===== src/rtl/tia_horizontal_decode.sv =====
// tia_horizontal_decode: decodes horizontal LFSR states into sync, blank, burst, centre and step-count outputs
module tia_horizontal_decode #(
  parameter logic [5:0] SHS_PAT  = 6'b111100,
  parameter logic [5:0] RHS_PAT  = 6'b110111,
  parameter logic [5:0] RCB_PAT  = 6'b001111,
  parameter logic [5:0] RHB_PAT  = 6'b011101,
  parameter logic [5:0] LRHB_PAT = 6'b010111,
  parameter logic [5:0] CNT_PAT  = 6'b101100
) (
  input  logic       clk,
  input  logic       rstl,
  input  logic       hstep,
  input  logic       a,
  input  logic       b,
  input  logic       c,
  input  logic       d,
  input  logic       e,
  input  logic       f,
  input  logic       shb,
  input  logic       hmove,
  output logic       hsync,
  output logic       hblank,
  output logic       cb,
  output logic       hmove_l,
  output logic       cnt,
  output logic [6:0] hcount
);
  logic [5:0] pat;
  logic       dec;
  logic       rhb, lrhb;
  assign pat  = {a, b, c, d, e, f};
  assign dec  = hstep & ~shb;
  assign rhb  = dec & (pat == RHB_PAT) & ~hmove_l;
  assign lrhb = dec & (pat == LRHB_PAT) & hmove_l;
  always_ff @(posedge clk or negedge rstl) begin
    if (!rstl) begin
      hsync   <= 1'b0;
      hblank  <= 1'b1;
      cb      <= 1'b0;
      hmove_l <= 1'b0;
      cnt     <= 1'b0;
      hcount  <= '0;
    end else begin
      cnt     <= dec & (pat == CNT_PAT);
      hmove_l <= hmove | (hmove_l & ~lrhb);
      if (hstep & shb) begin
        hsync  <= 1'b0;
        hblank <= 1'b1;
        cb     <= 1'b0;
        hcount <= '0;
      end else if (dec) begin
        hcount <= (hcount == 7'd127) ? hcount : hcount + 7'd1;
        hsync  <= (pat == SHS_PAT) ? 1'b1 : (pat == RHS_PAT) ? 1'b0 : hsync;
        cb     <= (pat == RHS_PAT) ? 1'b1 : (pat == RCB_PAT) ? 1'b0 : cb;
        hblank <= (rhb | lrhb) ? 1'b0 : hblank;
      end
    end
  end
endmodule


===== config.mk =====
export PLATFORM = asap7
export DESIGN_NAME = tia_horizontal_decode
export DESIGN_NICKNAME = d
export VERILOG_FILES = /design/src/rtl/tia_horizontal_decode.sv
export SDC_FILE = /design/constraint.sdc
export NUM_CORES = 1
export LEC_CHECK = 0
export ABC_AREA = 1
export BUFFER_PORTS_ARGS = -buffer_cell BUFx2_ASAP7_75t_R
export CAP_MARGIN = 25
export CORE_AREA = 1 1 7.5 6.4
export CORNER = BC
export DETAILED_ROUTE_END_ITERATION = 10
export DIE_AREA = 0 0 8.5 7.4
export GPL_TIMING_DRIVEN = 1
export SLEW_MARGIN = 20
export SYNTH_ARGS = -nofsm -noshare
export SYNTH_HDL_FRONTEND = slang
export SYNTH_SLANG_ARGS = --single-unit

===== constraint.sdc =====
# times in ps, capacitances in fF
create_clock -name clk -period 140 [get_ports clk]
set_input_delay 7 -clock clk [delete_from_list [all_inputs] [get_ports clk]]
set_output_delay 7 -clock clk [all_outputs]
set_load 10 [all_outputs]

# --- Yosys cells after proc, flatten, opt, wreduce, memory -nomap -nowiden ---
# Index checks and enable logic that the tools add are counted.
totals:
  regBits: 12
  latchBits: 0
  ram_bits: 0
  romBits: 0
  in_bits: 11
  output_inout_bits: 12
  wordCells: 50
  n_memories: 0
classes:
  n_addsub: 1
  mul: 0
  div: 0
  n_lt_le_gt_ge: 0
  n_eq_ne: 8
  shifts: 0
  mux: 14
  bitwise: 13
  reduce_logical: 8
op_table:
  columns: ["operator", "count"]
  rows:
  - ["$mux W7", 3]
  - ["$eq A6 B6 Y1 const B", 3]
  - ["$eq A6 B5 Y1 const B", 2]
  - ["$mux W1", 11]
  - ["$and A1 B1 Y1", 8]
  - ["$reduce_and A2 Y1", 4]
  - ["$add A7 B1 Y7 const B", 1]
  - ["$eq A7 B7 Y1 const B", 1]
  - ["$eq A6 B4 Y1 const B", 1]
  - ["$reduce_bool A3 Y1", 2]
  - ["$reduce_bool A2 Y1", 2]
  - ["$not A1 Y1", 3]
  - ["$ne A2 B2 Y1 const B", 1]
  - ["$or A1 B1 Y1", 2]

# --- Logic depth before layout (Yosys ltp) ---
# Gate-level depths: netlist of the first run.
depth:
  word_depth: 8
  depth_mapped: 6
  mapped_depth_nobuf: 6

# --- Worst setup path before layout of the first run ---
# OpenSTA, ideal clock, no wires.
synth_path:
  path_kind: "flip-flop to flip-flop"
  start: "reg hcount[4]"
  end: "reg hcount[0]"
  setup_time_ps: 15.9
  arrival_time_ps: 143.0
  t_required_ps: 124.1
  path_slack_ps: -18.9
  path_stages_with_launch: 6
  n_path_buf: 0
  synth_period_minus_slack_ps: 158.9
  path_cell_list: "DFFASRHQNx1 INVx2 NAND2x2 NOR2x2 AO21x2 OAI21x1"
synth_via:
  elab_chain_cells: 3
synth_lines:
  columns: ["element", "line", "text"]
  rows:
  - ["from (decl)", "26", "output logic [6:0] hcount"]
  - ["from (signal assigned)", "52", "hcount <= (hcount == 7'd127) ? hcount : hcount + 7'd1;"]
  - ["$eq A7 B7 Y1", "52", null]
  - ["$ne A2 B2 Y1 (no source line)", null, null]
  - ["$reduce_and A2 Y1 (no source line)", null, null]
# Every way passes these cells.
# A chain may end at the register's enable or synchronous reset.

# --- Final worst setup path of the first run ---
layout_path:
  start: "reg hcount[0]"
  end: "reg hcount[1]"
layout_via:
  elab_chain_cells: 4
  word_cells_on_any_way: 7
  classes_between: "add/sub (1); eq/ne (2); mux (3); reduce/logical (1)"
layout_lines:
  columns: ["element", "line", "text"]
  rows:
  - ["$add A7 B1 Y7", "52", null]
  - ["$mux W7", "52", null]
  - ["$mux W7", "51", "end else if (dec) begin"]
  - ["$mux W7", "46", "if (hstep & shb) begin"]
# Several ways; a longest one is shown, not always the timed one. The select of a mux whose other input is x is not followed.

==> results_dict.tcl, run 1 <==
set metrics [dict create \
    nNetsFinal 165 \
    slowest_stage "DFFASRHQNx1" \
    p_seq_share_pct 33.7 \
    drt_iter0_drc 2 \
    finalSetupViolCount 6 \
    max_slew_margin_pct 86.82 \
    required_ps 157 \
    crit_arrival_ps 161 \
    power_density_nw_per_um2 16130 \
    final_layout_size_suffix_gt1_share_pct 46.05 \
    clk_latency_ps 30 \
    criticalPathCategory "reg2reg" \
    endpoint "hcount[1]$_DFFE_PN0P_" \
    wire_per_inst_um 1.200 \
    critPathCaptureType "flip-flop" \
    drc 0 \
    crit_chain "NOR2x2, NAND2x2, NOR2x2, AO21x2, OAI21x1" \
    critical_path_depth 5 \
    swShare_pct 41.44 \
    yosysWarnings 1 \
    pwr-share-comb_pct 42.6 \
    seq_area_frac_synth_pct 35.70 \
    worstReg2RegEnd "hcount[1]$_DFFE_PN0P_" \
    reg2reg_slack_ps -4 \
    place_ws_ps -3.061 \
    p_int_uw 170.7 \
    critPathLaunchType "flip-flop" \
    place_inst 177 \
    cp_common_cell "NOR2x2" \
    core_um2 32.97 \
    grt_pass1_wl_um 395 \
    clk_pin_slew_ps 16 \
    final_cell_mix "BUFx2, OAI21x1, INVx1" \
    fp.dieH_um 7.400 \
    ant_nets 0 \
    clock.fmax_mhz 6949 \
    via_per_inst 5.247 \
    violations "setup timing" \
    grt.total_usage_pct 5.108 \
    cts_buffer_depth 2 \
    hold_viol_final 0 \
    cts_tree "done" \
    die_area_um2 62.90 \
    finalCriticalPeriod_ps 143.9 \
    gr-total-overflow 0 \
    path_buf_inv 0 \
    first_pass_iters 2 \
    num_antenna_cells 0 \
    routabilityCongestion 0.4830 \
    seq_area_um2 4.549 \
    area_delta_synth_final_pct 41.88 \
    wl_um 228 \
    ios 23 \
    timing.rr.start "hcount[0]$_DFFE_PN0P_" \
    critPathMaxStageDelay_ps 49 \
    multiInputGateArea_um2 7.130 \
    reg2reg_depth 5 \
    layout_commonest_cell "BUFx2" \
    crit_start "hcount[0]$_DFFE_PN0P_" \
    setup_ws_ps -3.909 \
    finalClockSkew_ps 2.185 \
    syn_area_per_cell_um2 0.1300 \
    grt_pass1_vias 1005 \
    numCtsBuffers 3 \
    grt_max_degree 13 \
    crit_path_max_fanout 4 \
    critPathTopFamily "flip-flops" \
    clock_sinks 12 \
    slew_violations 0 \
    hold_class "in2async" \
    num_rows 19 \
    power_leakage_nw 10.61 \
    io_buffers 22 \
    root_buffer "BUFx2" \
    cts_htree_levels 1 \
    worstMarginPinSlew_ps 42.17 \
    synth_area_um2 12.74 \
    min_period_over_period_pct 102.8 \
    floorplan.initialDensity_pct 38.66 \
    rsz0062_at_grt "true" \
    cap_violations 0 \
    dr_total_vias 997 \
    p_switching_uw 120.8 \
    die_x_um 8.500 \
    outcome "finished with violations" \
    ys_types 22 \
    fillers 187 \
    p_clk_share_pct 23.8 \
    peakVddDrop_v 0.003719 \
    stdcell_count 190 \
    ys_ff_latch 12 \
    hpwl_um 195.2 \
    syn_inst 98 \
]
worst min path at each step:
stage          slack [ps]  from                     to  cells after the start
6_report              0.4  rstl  hcount[3]$_DFFE_PN0P_                      3
5_1_grt               0.6  rstl  hcount[2]$_DFFE_PN0P_                      3
3_3_place_gp           11  rstl  hcount[3]$_DFFE_PN0P_                      1
2_1_floorplan         -19  rstl     hblank$_DFFE_PN1P_                      0
4_1_cts               0.8  rstl  hcount[3]$_DFFE_PN0P_                      3
3_5_place_dp           11  rstl  hcount[3]$_DFFE_PN0P_                      1
worst register-to-register path, stage delays in order, from the launching register on:
cell and delay [ps]:
DFFASRHQNx1 49, NOR2x2 15, NAND2x2 17, NOR2x2 12
AO21x2 26, OAI21x1 12
cell type report:
| type | count | area share, % |
|---|---|---|
| clock buffers | 3 | 1.210 |
| inverters | 21 | 6.048 |
| multi-input cells | 64 | 39.44 |
| flip-flops and latches | 12 | 25.16 |
| well taps | 38 | 6.129 |
| tie cells | 12 | 2.903 |
| repair buffers | 40 | 19.11 |
Yosys cell counts (all sizes together):
master | n | area [um2]
AND3 | 2 | 0.1750
OAI21 | 16 | 1.866
NAND3 | 3 | 0.4811
AOI21 | 5 | 0.5832
AO21 | 4 | 0.3791
AND2 | 7 | 0.6124
AND4 | 1 | 0.1021
XNOR2 | 1 | 0.1604
OR2 | 1 | 0.08748
TIEHI | 1 | 0.04374
DFFASRHQN | 12 | 4.549
INV | 21 | 1.021
OA21 | 1 | 0.1021
NOR3 | 1 | 0.2916
XOR2 | 1 | 0.1604
NAND2 | 13 | 1.312
NOR2 | 8 | 0.8165
sequential cells by signal, summed over array words and instances, names as in the netlist:
signal,count
hcount,7
cb,1
cnt,1
hblank,1
hmove_l,1
hsync,1
metal layers:
layer / part of all wire [%] / routed length [um] / track usage, % / up-vias
M7: 0 / 0 / 0 / -
M6: 0 / 0 / 0 / 0
M5: 6.1 / 14 / 1.549 / 0
M4: 6.6 / 15 / 2.596 / 16
M3: 49 / 112 / 10.92 / 44
M2: 37 / 85 / 9.889 / 536
M1: - / - / - / 401
cell families after synthesis:
family                    Yosys count  synth area share [%]
and+or+nand+nor                    36                 30.43
buffers and inverters              21                 8.009
xor gates and xnor gates            2                 2.517
AOI/OAI and AO/OA                  26                 23.00
DFF                                12                 35.70
other                               1                0.3432
repair_timing:
| action | CTS | global route |
|---|---|---|
| setup buffers | 1 | 3 |
| hold endpoints to repair | 14 | 0 |
| endpoints found under the setup margin | 11 | 11 |
| pin swaps | 0 | 8 |
| hold buffers | 6 | 0 |
| resized for setup | 10 | 5 |
power by group through the flow:
stage	Combinational, mW	Sequential (mW)	Clock [mW]
floorplan	0.0736	0.103	0
global placement	0.109	0.100	0
detailed placement	0.110	0.101	0
CTS	0.120	0.0983	0.0711
global route	0.129	0.0986	0.0750
finish	0.124	0.0982	0.0693
through the flow:
| step | cell area, um2 | total power, mW | setup TNS [ps] | hold slack [ps] | util, % |
|---|---|---|---|---|---|
| final | 18.08 | 0.2916 | -17.90 | 0.4400 | 54.84 |
| after global routing | 18.08 | 0.3023 | -43.00 | 0.5767 | 54.84 |
| after CTS | 17.63 | 0.2893 | -22.06 | 0.8487 | 53.47 |
| after detailed placement | 16.68 | 0.2107 | -13.37 | 11.16 | 50.60 |
| after global placement | 16.68 | 0.2097 | 0 | 11.33 | 50.60 |
| after floorplan | 13.27 | 0.1769 | -57.75 | -18.79 | - |
No activity file was read; power rests on OpenSTA's default activity.
==> inputs of run 2 (changes only) <==
--- a/config.mk
+++ b/config.mk
@@ -13,6 +13,7 @@
 export DETAILED_ROUTE_END_ITERATION = 10
 export DIE_AREA = 0 0 8.5 7.4
 export GPL_TIMING_DRIVEN = 1
+export MAX_ROUTING_LAYER = M5
 export SLEW_MARGIN = 20
 export SYNTH_ARGS = -nofsm -noshare
 export SYNTH_HDL_FRONTEND = slang
==> run 2 against run 1 <==
Compared with the run above:
- the flow still finishes with violations (setup timing)
- first-iteration DRC count unchanged
- cell area down 0.48%
- flip-flop and latch count unchanged
- clock power shrank 2%
- highest routed layer unchanged
==> results_dict.tcl, run 2 (synthesis gave the netlist of run 1 again) <==
set metrics [dict create \
    fp.dieH_um 7.400 \
    finalSetupViolCount 6 \
    slew_violations 0 \
    grt_pass1_wl_um 390 \
    multiInputGateArea_um2 7.130 \
    wl_m2_um 89 \
    power_leakage_nw 10.49 \
    routabilityCongestion 0.5226 \
    slowest_stage "DFFASRHQNx1" \
    largest_register_ffs 7 \
    violations "setup timing" \
    dr_wl_m4_um 13 \
    cap_violations 0 \
    gr-total-overflow 0 \
    finalClockSkew_ps 2.089 \
    layout_commonest_cell "BUFx2" \
    place_area_um2 16.68 \
    peakVddDrop_v 0.004465 \
    critPathCaptureType "flip-flop" \
    grt_max_degree 13 \
    fillers 193 \
    wl_m3_um 107 \
    post-route-util_pct 54.58 \
    rsz0062_at_grt "true" \
    holdWs_ps 0.09704 \
    final_cell_mix "BUFx2, OAI21x1, INVx1" \
    max_slew_margin_pct 87.10 \
    clk_latency_ps 30 \
    worstMarginPinSlew_ps 41.28 \
    die_area_um2 62.90 \
    crit_chain "NOR2x2, BUFx3, AO21x2, AOI21x1, NAND2x1, NAND2x1" \
    grt_pass1_vias 985 \
    nNetsFinal 164 \
    core_um2 32.97 \
    grt.total_usage_pct 6.679 \
    crit_arrival_ps 160 \
    floorplan.initialDensity_pct 38.66 \
    clk_pin_slew_ps 16 \
    critPathLaunchType "flip-flop" \
    via_per_inst 5.016 \
    cts_buffer_depth 2 \
    outcome "finished with violations" \
    final_layout_size_suffix_gt1_share_pct 45.70 \
    num_rows 19 \
    finalCriticalPeriod_ps 143.1 \
    critPathTopFamily "flip-flops" \
    die_x_um 8.500 \
    io_buffers 22 \
    numCtsBuffers 3 \
    area_delta_synth_final_pct 41.19 \
    dr_total_vias 948 \
    clock.fmax_mhz 6988 \
    path_buf_inv 1 \
    root_buffer "BUFx2" \
    hold_class "in2async" \
    stdcell_count 189 \
    reg2reg_slack_ps -3 \
    min_period_over_period_pct 102.2 \
    critPathMaxStageDelay_ps 49 \
    clock_sinks 12 \
    regMostFlops "hcount" \
    hpwl_um 197.5 \
    place_inst 177 \
    ios 23 \
    cts_tree "done" \
    wire_per_inst_um 1.185 \
    cp_common_cell "NAND2x1" \
    first_pass_iters 2 \
    drt_iter0_drc 2 \
    seq_area_um2 4.549 \
    drc 0 \
    ant_nets 0 \
    hold_viol_final 0 \
    setup_ws_ps -3.112 \
    num_antenna_cells 0 \
    required_ps 157 \
    fin_area_um2 17.99 \
    place_ws_ps -3.220 \
    criticalPathCategory "reg2reg" \
    crit_path_max_fanout 4 \
    cts_htree_levels 1 \
    power_density_nw_per_um2 15990 \
    wl_um 224 \
]
## run 2: cell count changes in the layout (fill, tap and decap cells not counted), sizes merged
cell,previous run,this run
BUF,43,42
## run 2: tightest hold or removal path, stage by stage
cell and delay [ps]:
BUFx2 10, BUFx2 11, BUFx2 24
## run 2: timing repair
action / in CTS / in global routing
gates resized for setup: 9 / 6
gates cloned: 0 / 0
setup endpoints to repair: 11 / 10
setup buffers: 3 / 0
endpoints found under the hold margin: 14 / 0
pin swaps: 3 / 7
hold buffers: 6 / 0
## run 2: cell type report
class                   instances  area share [%]
inverters                      21           6.078
flip-flops and latches         12           25.28
tie cells                      12           2.917
clock buffers                   3           1.216
well taps                      38           6.159
repair buffers                 39           18.72
multi-input cells              64           39.63
## run 2: stage by stage
stage | total power [mW] | setup TNS, ps
finish | 0.2876 | -10.86
global route | 0.2999 | -31.82
CTS | 0.2868 | -14.23
detailed placement | 0.2106 | -12.90
global placement | 0.2096 | 0
floorplan | 0.1769 | -57.75
## run 2: power by group
group,switching (mW),total [mW],internal [mW]
logic,0.0739,0.121,0.0475
clock network,0.0392,0.0682,0.0290
registers,0.00583,0.0981,0.0922
total,0.119,0.288,0.169
## run 2: final timing paths
| check | from | to | cells past startpoint |
|---|---|---|---|
| max | hcount[0]$_DFFE_PN0P_ | hcount[3]$_DFFE_PN0P_ | 6 |
| min | rstl | hcount[3]$_DFFE_PN0P_ | 3 |
| min reg2reg | cb$_DFFE_PN0P_ | cb$_DFFE_PN0P_ | 1 |
| max in group asynchronous | rstl | hblank$_DFFE_PN1P_ | 3 |
| max reg2reg | hcount[0]$_DFFE_PN0P_ | hcount[3]$_DFFE_PN0P_ | 6 |
| min in group clk | hstep | hcount[3]$_DFFE_PN0P_ | 4 |
## run 2: layer usage
metal | share of wire [%] | vias up | GRT usage (%)
M1 | - | 399 | -
M2 | 40 | 498 | 10.17
M3 | 48 | 35 | 10.87
M4 | 5.8 | 16 | 2.322
M5 | 6.7 | 0 | 1.549
M6 | 0 | 0 | -
M7 | 0 | - | -
==> inputs of run 3 (changes only) <==
--- a/config.mk
+++ b/config.mk
@@ -10,6 +10,7 @@
 export CAP_MARGIN = 25
 export CORE_AREA = 1 1 7.5 6.4
 export CORNER = BC
+export CTS_BUF_LIST = BUFx8_ASAP7_75t_R
 export DETAILED_ROUTE_END_ITERATION = 10
 export DIE_AREA = 0 0 8.5 7.4
 export GPL_TIMING_DRIVEN = 1
==> run 3 against run 2 <==
Compared with the run above:
- the run ends with hold timing, setup timing unresolved
- clock power grew 100%
- first-iteration DRC count grew 50%
- cell count grew 0.53%
- clock skew shrank 1.2 ps
- die area is the same
- largest power group is now the clock network
- highest routed layer unchanged
==> results_dict.tcl, run 3 (synthesis gave the netlist of run 1 again) <==
set metrics [dict create \
    crit_arrival_ps 162 \
    outcome "finished with violations" \
    critPathCaptureType "flip-flop" \
    clock_sinks 12 \
    p_seq_share_pct 27.4 \
    finalSetupViolCount 6 \
    worstMarginPinSlew_ps 42.05 \
    rsz0062_at_grt "true" \
    ios 23 \
    critPathLaunchType "flip-flop" \
    fillers 188 \
    slowest_stage "DFFASRHQNx1" \
    clk_pin_slew_ps 9 \
    path_buf_inv 1 \
    violations "hold timing, setup timing" \
    routabilityCongestion 0.5226 \
    hold_viol_final 1 \
    place_ws_ps -3.220 \
    final_cell_mix "BUFx2, OAI21x1, INVx1, BUFx3" \
    nNetsFinal 165 \
    cts_buffer_depth 2 \
    regMostFlops "hcount" \
    grt_pass1_vias 987 \
    root_buffer "BUFx8" \
    p_clk_share_pct 38.6 \
    core_um2 32.97 \
    num_rows 19 \
    dr_total_vias 956 \
    pwr-share-comb_pct 34.0 \
    swShare_pct 33.99 \
    finalClockSkew_ps 0.8923 \
    grt_pass1_wl_um 391 \
    hpwl_um 197.5 \
    critPathTopFamily "flip-flops" \
    largest_register_ffs 7 \
    power_leakage_nw 10.80 \
    cts_tree "done" \
    wl_um 225 \
    criticalPathCategory "reg2reg" \
    area_delta_synth_final_pct 43.59 \
    slew_violations 0 \
    tns_ps -8.025 \
    layout_commonest_cell "BUFx2" \
    clock.fmax_mhz 6987 \
    grt.total_usage_pct 6.663 \
    setup_ws_ps -3.123 \
    io_buffers 22 \
    wire_per_inst_um 1.184 \
    power_density_nw_per_um2 19720 \
    via_per_inst 5.032 \
    num_antenna_cells 0 \
    fin_area_um2 18.30 \
    ant_nets 0 \
    clk_latency_ps 32 \
    crit_path_max_fanout 4 \
    final_layout_size_suffix_gt1_share_pct 46.05 \
    numCtsBuffers 3 \
    grt_max_degree 13 \
    required_ps 159 \
    peakVddDrop_v 0.004575 \
    cap_violations 0 \
    drc 0 \
    cts_htree_levels 1 \
    fp.dieH_um 7.400 \
    hold_class "in2async" \
    first_pass_iters 2 \
    gr-total-overflow 0 \
    power_uw 360.9 \
    drt_iter0_drc 3 \
    max_slew_margin_pct 86.86 \
    crit_chain "NOR2x2, BUFx3, AO21x2, AOI21x1, NAND2x1, NAND2x1" \
    floorplan.initialDensity_pct 38.66 \
    critPathMaxStageDelay_ps 47 \
    p_switching_uw 122.7 \
    p_int_uw 238.2 \
    place_area_um2 16.68 \
    finalCriticalPeriod_ps 143.1 \
    min_period_over_period_pct 102.2 \
    cp_common_cell "NAND2x1" \
    die_area_um2 62.90 \
    die_x_um 8.500 \
    holdWs_ps -0.7391 \
]
[run 3: cell types whose count changed in the layout (fill, tap and decap cells not counted), sizes merged]
cell	before	now
BUF	42	43
[run 3: through the flow]
step / util, % / std cells
2_1_floorplan: - / 109
3_3_place_gp: 50.60 / 177
3_5_place_dp: 50.60 / 177
4_1_cts: 55.11 / 189
5_1_grt: 55.51 / 190
6_report: 55.51 / 190
[run 3: path summary, 6_finish.rpt]
path | from | endpoint | slack [ps] | cells after the start
worst min-delay path | rstl | hcount[3]$_DFFE_PN0P_ | -0.7 | 3
worst max-delay path | hcount[0]$_DFFE_PN0P_ | hcount[3]$_DFFE_PN0P_ | -3 | 6
worst min register to register | cb$_DFFE_PN0P_ | cb$_DFFE_PN0P_ | 38 | 1
max in group asynchronous | rstl | hblank$_DFFE_PN1P_ | 116 | 3
worst max register to register | hcount[0]$_DFFE_PN0P_ | hcount[3]$_DFFE_PN0P_ | -3 | 6
min in group clk | b | cnt$_DFF_PN0_ | 8 | 4
[run 3: cell type report]
class                      instances  area [um2]  area share, %
clock buffer                       3      0.5249          2.869
inverter                          21       1.094          5.976
multi-input combinational         64       7.130          38.96
sequential                        12       4.549          24.86
tap                               38       1.108          6.056
tie                               12      0.5249          2.869
timing repair buffer              40       3.368          18.41
[run 3: metal layers]
metal	up-vias	wire [um]	GRT usage (%)
M3	36	105	10.76
M2	501	91	10.23
M7	-	0	-
M4	18	12	2.322
M6	0	0	-
M5	0	15	1.549
M1	401	-	-
[run 3: power by group through the flow]
stage	Combinational [mW]	Sequential [mW]	Clock (mW)
after floorplan	0.0736	0.103	0
after global placement	0.109	0.100	0
after detailed placement	0.110	0.100	0
after CTS	0.120	0.0989	0.141
after global routing	0.128	0.0991	0.147
final	0.123	0.0988	0.139
[run 3: repair_timing]
item                                    in CTS  in global routing
hold endpoints to repair                    14                  0
pin swaps                                    4                  8
setup buffers                                3                  1
resized for setup                           10                  2
endpoints found under the setup margin      11                  8
hold buffers                                 6                  0
[run 3: tightest hold or removal path: stages]
cell and delay (ps):
BUFx2 10, BUFx2 11, BUFx2 24
